==> config.mk <==
export PLATFORM = asap7
export DESIGN_NAME = hold_timer
export DESIGN_NICKNAME = d
export VERILOG_FILES = /design/src/rtl/xnor_sweep_checker_hold_timer.sv
export SDC_FILE = /design/constraint.sdc
export NUM_CORES = 1
export LEC_CHECK = 0
export BUFFER_PORTS_ARGS = -buffer_cell BUFx2_ASAP7_75t_R
export CAP_MARGIN = 25
export CORE_AREA = 1 1 5.1 5.3
export CORNER = BC
export CTS_CLUSTER_DIAMETER = 20
export DETAILED_ROUTE_END_ITERATION = 8
export DIE_AREA = 0 0 6.1 6.3
export GPL_TIMING_DRIVEN = 0
export PLACE_DENSITY = 0.41
export SETUP_SLACK_MARGIN = 40.0
export SLEW_MARGIN = 10
export SYNTH_ARGS = -nofsm -noshare
export SYNTH_HDL_FRONTEND = slang
export SYNTH_SLANG_ARGS = --single-unit
==> constraint.sdc <==
# times in ps, capacitances in fF
create_clock -name clk -period 170 [get_ports clk]
set_clock_uncertainty 15 [all_clocks]
set_input_delay 34 -clock clk [delete_from_list [all_inputs] [get_ports clk]]
set_output_delay 34 -clock clk [all_outputs]
set_load 10 [all_outputs]
==> src/rtl/xnor_sweep_checker_hold_timer.sv <==
// Hold counter: counts clocks a vector has been applied, wraps after the terminal count.
module hold_timer #(
    parameter int unsigned HOLD_CYCLES = 5,
    parameter int unsigned CNT_W       = $clog2(HOLD_CYCLES) + 1
) (
    input  logic clk,
    input  logic rst_n,
    input  logic clr,
    input  logic en,
    output logic tc_c
);

    logic [CNT_W-1:0] cnt_q;
    logic [CNT_W-1:0] cnt_d;

    // Terminal count marks the last clock of a hold, i.e. the sample cycle.
    assign tc_c = (cnt_q == CNT_W'(HOLD_CYCLES - 1));

    // Next count: clear wins, otherwise advance and wrap on terminal count.
    always_comb begin
        cnt_d = cnt_q;
        if (clr) begin
            cnt_d = '0;
        end else if (en) begin
            cnt_d = tc_c ? '0 : cnt_q + CNT_W'(1);
        end
    end

    // Counter register.
    always_ff @(posedge clk or negedge rst_n) begin
        if (!rst_n) begin
            cnt_q <= '0;
        end else begin
            cnt_q <= cnt_d;
        end
    end

endmodule

==> results.json, run 1 <==
{
  "rsz0062_at_grt": "yes",
  "routed_wl_um": 78,
  "avgSynthCellArea_um2": 0.136,
  "wl_per_cell_um": 1.00,
  "worstMarginPinSlew_ps": 35.4,
  "dr.pass1.iters": 1,
  "placementRows": 15,
  "fin_crit_sh_pct": 102,
  "hold_violations": 0,
  "vias": 324,
  "peakVddDrop_mv": 4.32,
  "most-common-layout-cells": "BUFx2, BUFx6f, DFFASRHQNx1, TIEHIx1, INVx1",
  "place_ws_ps": 0.539,
  "nFillCells": 102,
  "drv_cap": 0,
  "synth_seq_cells": 4,
  "fin_ws_ps": -3.49,
  "overflow": 0,
  "arrival_ps": 124,
  "grt_max_degree": 8,
  "cts_tree": "done",
  "wl_m3_um": 39,
  "initial_core_util_pct": 24.1,
  "slew_viol_final": 0,
  "dpl_cell_area_um2": 5.26,
  "htree_levels": 1,
  "io_buffers": 4,
  "root_buffer": "BUFx2",
  "diodes": 0,
  "drt_iter0_markers": 0,
  "synth_cells": 29,
  "final-setup-viol-count": 2,
  "period_needed_ps": 173,
  "drive_above_1_share_pct": 56.3,
  "fp.dieH_um": 6.30,
  "nets": 54,
  "grtUsagem2_pct": 5.44,
  "fin_area_um2": 6.74,
  "insertion_delay_ps": 25,
  "clk_path_buf_depth": 2,
  "clkSlewWorstSetupHoldPaths_ps": 7,
  "use_m4_pct": 1.72,
  "fmax_mhz": 5760,
  "ys_types": 20,
  "syn_area_um2": 3.95,
  "path_class": "reg -> out",
  "final_common_cell": "BUFx2",
  "route.m4.wl_um": 4,
  "area_growth_pct": 70.5,
  "cts_made_buffers": 3,
  "leakagePower_nw": 4.05,
  "hpwl_um": 51,
  "critPathRequiredTime_ps": 121,
  "violations": "negative setup slack",
  "wl_m2_um": 28,
  "core_um2": 16.4,
  "die_w_um": 6.10,
  "ys_seq_area_share_pct": 38.4,
  "status": "finished with violations",
  "setup.worst_path.start_class": "register",
  "gp_congestion": 0.457,
  "io-pin-count": 5,
  "grt_pass1_wl_um": 129,
  "grt-busiest-layer": "M2",
  "crit_path_max_fanout": 2,
  "endpoint_kind": "output pin",
  "regMostFlops": "cnt_q",
  "timing.hold.ws_ps": 10.3,
  "placed_cells": 66,
  "largest_register_ffs": 4,
  "die_area_um2": 38.4,
  "grt_pass1_vias": 320,
  "postRouteAntennaNets": 0,
  "power.density_nw_per_um2": 13500,
  "m3_usage_pct": 5.04,
  "hold_class": "in -> async",
  "yosys_warnings": 1,
  "drcViolationCount": 0,
  "relSlewSlack_pct": 88.9,
  "clock-sinks": 4,
  "vias_per_cell": 4.15,
  "grt_usage_pct": 2.83,
  "reg_top3": "cnt_q: 4 flops",
  "layoutNonFillerInstCount": 78
}
==> timing repair <==
| item | CTS | global route |
|---|---|---|
| setup buffers | 6 | 0 |
| endpoints found under the hold margin | 4 | 0 |
| endpoints found under the setup margin | 4 | 5 |
| pin swaps | 5 | 2 |
| gates resized for setup | 9 | 4 |
| hold buffers | 3 | 0 |
==> kinds of logic (layout without fill, tap and decap cells) <==
| group | Yosys count | after routing | synth area share [%] |
|---|---|---|---|
| DFF | 4 | 4 | 38.4 |
| other | 1 | 4 | 1.11 |
| AOI/OAI and AO/OA | 6 | 6 | 19.6 |
| buffers and inverters | 7 | 23 | 14.0 |
| and+or+nand+nor | 11 | 11 | 26.9 |
==> per-stage QoR <==
stage / setup TNS [ps] / power [W] / util [%]
detailed placement: 0 / 0.0000421 / 32.1
finish: -3.77 / 0.0000906 / 41.1
global placement: -0.773 / 0.0000423 / 32.1
CTS: -6.63 / 0.0000875 / 39.6
global route: -10.9 / 0.0000942 / 41.1
floorplan: 0 / 0.0000381 / -
==> cell usage after synthesis <==
| cell type | instances | area (um^2) |
|---|---|---|
| OAI21x1 | 2 | 0.233 |
| INVx2 | 1 | 0.0583 |
| INVx3 | 1 | 0.0729 |
| AO21x1 | 1 | 0.0875 |
| AO31x2 | 1 | 0.233 |
| OR3x1 | 1 | 0.0875 |
| AND3x2 | 1 | 0.102 |
| INVx1 | 3 | 0.131 |
| NAND2x1 | 1 | 0.0875 |
| AND3x1 | 2 | 0.175 |
| AND4x2 | 1 | 0.117 |
| OA21x2 | 1 | 0.102 |
| NOR2x1 | 2 | 0.175 |
| OA211x2 | 1 | 0.117 |
| BUFx6f | 2 | 0.292 |
| OR4x1 | 1 | 0.102 |
| AND4x1 | 1 | 0.102 |
| OR5x1 | 1 | 0.117 |
| TIEHIx1 | 1 | 0.0437 |
| DFFASRHQNx1 | 4 | 1.52 |
==> power breakdown <==
| group | total [W] | internal [W] | switching, W |
|---|---|---|---|
| logic | 0.0000310 | 0.0000176 | 0.0000133 |
| registers | 0.0000239 | 0.0000231 | 0.000000709 |
| clock network | 0.0000358 | 0.0000232 | 0.0000127 |
==> final timing paths <==
kind	startpoint	end	slack [ps]	cells past startpoint
max reg2reg	cnt_q[0]	cnt_q[2]	-0.3	7
min	rst_n	cnt_q[3]	10	3
min reg2reg	cnt_q[2]	cnt_q[2]	48	3
max in group asynchronous	rst_n	cnt_q[1]	103	4
min in group clk	clr	cnt_q[1]	15	3
max	cnt_q[1]	tc_c	-3	3
==> layout make-up <==
class                      instances  area [um^2]  area share [%]
clock buffer                       3        0.219            3.25
multi-input combinational         17         1.91            28.4
sequential                         4         1.52            22.5
tap                               30        0.875            13.0
tie                                4        0.175            2.60
timing repair buffer              13         1.46            21.6
inverter                           5        0.292            4.33
buffer                             2        0.292            4.33
==> metal layers <==
layer / vias to the layer above / part of all wire [%]
M1: 134 / -
M2: 172 / 36
M3: 14 / 50
M4: 4 / 5.1
M5: 0 / 7.7
M6: 0 / 0
M7: - / 0
==> worst max-delay path, cell delays in order, from the launching register on <==
cell and delay, ps:
DFFASRHQNx1 41, BUFx6f 14, AND4x2 26, BUFx6f 17
Power figures use the tool's default switching activity.
==> inputs of run 2 (changes only) <==
--- a/config.mk
+++ b/config.mk
@@ -9,6 +9,7 @@
 export CAP_MARGIN = 25
 export CORE_AREA = 1 1 5.1 5.3
 export CORNER = BC
+export CTS_BUF_LIST = BUFx4_ASAP7_75t_R BUFx8_ASAP7_75t_R
 export CTS_CLUSTER_DIAMETER = 20
 export DETAILED_ROUTE_END_ITERATION = 8
 export DIE_AREA = 0 0 6.1 6.3
==> results.json, run 2 (same netlist as run 1, synthesis figures left out) <==
{
  "status": "finished with violations",
  "violations": "negative setup slack",
  "grt_pass1_wl_um": 128,
  "grt_usage_pct": 2.81,
  "timing.hold.ws_ps": 3.64,
  "fin_ws_ps": -11.4,
  "die_area_um2": 38.4,
  "critPathRequiredTime_ps": 121,
  "area_growth_pct": 70.9,
  "peakVddDrop_mv": 5.97,
  "route.m4.wl_um": 4,
  "htree_levels": 1,
  "final.setup.tns_ps": -11.4,
  "period_needed_ps": 181,
  "io_buffers": 4,
  "io-pin-count": 5,
  "final_common_cell": "BUFx6f",
  "diodes": 0,
  "initial_core_util_pct": 24.1,
  "grt_pass1_vias": 318,
  "die_w_um": 6.10,
  "clkSlewWorstSetupHoldPaths_ps": 7,
  "hpwl_um": 51,
  "routed_wl_um": 77,
  "power.density_nw_per_um2": 16100,
  "relSlewSlack_pct": 88.9,
  "grt_max_degree": 8,
  "endpoint_kind": "output pin",
  "wl_m2_um": 27,
  "core_um2": 16.4,
  "most-common-layout-cells": "BUFx6f, BUFx2, DFFASRHQNx1, TIEHIx1",
  "cts_made_buffers": 3,
  "drcViolationCount": 0,
  "largest_register_ffs": 4,
  "slew_viol_final": 0,
  "setup.worst_path.start_class": "register",
  "fmax_mhz": 5510,
  "r2r_slack_ps": 0.1,
  "dr.pass1.iters": 1,
  "power_w": 0.000109,
  "overflow": 0,
  "rsz0062_at_grt": "yes",
  "leakagePower_nw": 4.10,
  "insertion_delay_ps": 32,
  "arrival_ps": 132,
  "wl_per_cell_um": 1.00,
  "clock-sinks": 4,
  "fin_area_um2": 6.75,
  "path_class": "reg -> out",
  "fin_crit_sh_pct": 107,
  "final-setup-viol-count": 1,
  "hold_class": "in -> async",
  "wl_m3_um": 39,
  "fp.dieH_um": 6.30,
  "placementRows": 15,
  "postRouteAntennaNets": 0,
  "vias": 326,
  "reg_top3": "cnt_q: 4 flops",
  "regMostFlops": "cnt_q",
  "worstMarginPinSlew_ps": 35.4,
  "clk_path_buf_depth": 2,
  "placed_cells": 66,
  "dpl_cell_area_um2": 5.26,
  "vias_per_cell": 4.23,
  "top_layer": "M5",
  "root_buffer": "BUFx4",
  "nets": 53,
  "crit_path_max_fanout": 2,
  "layoutNonFillerInstCount": 77,
  "drv_cap": 0,
  "hold_violations": 0,
  "drive_above_1_share_pct": 55.3,
  "drt_iter0_markers": 0,
  "cts_tree": "done",
  "gp_congestion": 0.457
}
[run 2: cell count changes in the layout (fill, tap and decap cells not counted)]
cell,previous run,this run
BUFx2,9,5
BUFx4,0,3
[run 2: final timing paths]
check / startpoint / endpoint / cells past startpoint
worst max-delay path: cnt_q[1] / tc_c / 3
worst min-delay path: rst_n / cnt_q[0] / 3
worst max register to register: cnt_q[0] / cnt_q[2] / 7
worst min register to register: cnt_q[2] / cnt_q[2] / 3
max in group asynchronous: rst_n / cnt_q[2] / 3
min in group clk: clr / cnt_q[1] / 3
[run 2: cell type report]
cell class,instances,area (um^2)
tie cells,4,0.175
clock buffers,3,0.306
inverters,5,0.292
fillers,101,9.65
repair buffers,12,1.39
plain buffers,2,0.292
flip-flops and latches,4,1.52
multi-input cells,17,1.91
well taps,30,0.875
[run 2: worst max-delay path: stages, from the launching register on]
cell	delay [ps]
DFFASRHQNx1	41
BUFx6f	14
AND4x2	26
BUFx6f	17
[run 2: timing repair]
action                                  in CTS  in global routing
hold buffers                                 2                  0
pin swaps                                    5                  2
endpoints found under the setup margin       4                  5
gates resized for setup                      9                  4
setup buffers                                6                  0
endpoints found under the hold margin        4                  0
[run 2: metal layers]
metal	GRT usage, %	vias to the layer above
M1	-	132
M6	0	0
M7	0	-
M5	1.85	0
M2	5.44	174
M3	4.96	16
M4	1.72	4
[run 2: power by group]
| group | total, W | switching (W) | leakage [nW] | internal [W] |
|---|---|---|---|---|
| Combinational | 0.0000305 | 0.0000132 | 3.46 | 0.0000173 |
| Clock | 0.0000544 | 0.0000127 | 0.228 | 0.0000417 |
| Sequential | 0.0000238 | 0.000000709 | 0.412 | 0.0000231 |
[run 2: metrics by stage]
stage          utilization [%]  worst slack [ps]
6_report                  41.2             -11.4
4_1_cts                   39.6             -12.4
5_1_grt                   41.2             -14.3
3_3_place_gp              32.1            -0.773
2_1_floorplan                -              13.7
3_5_place_dp              32.1             0.539
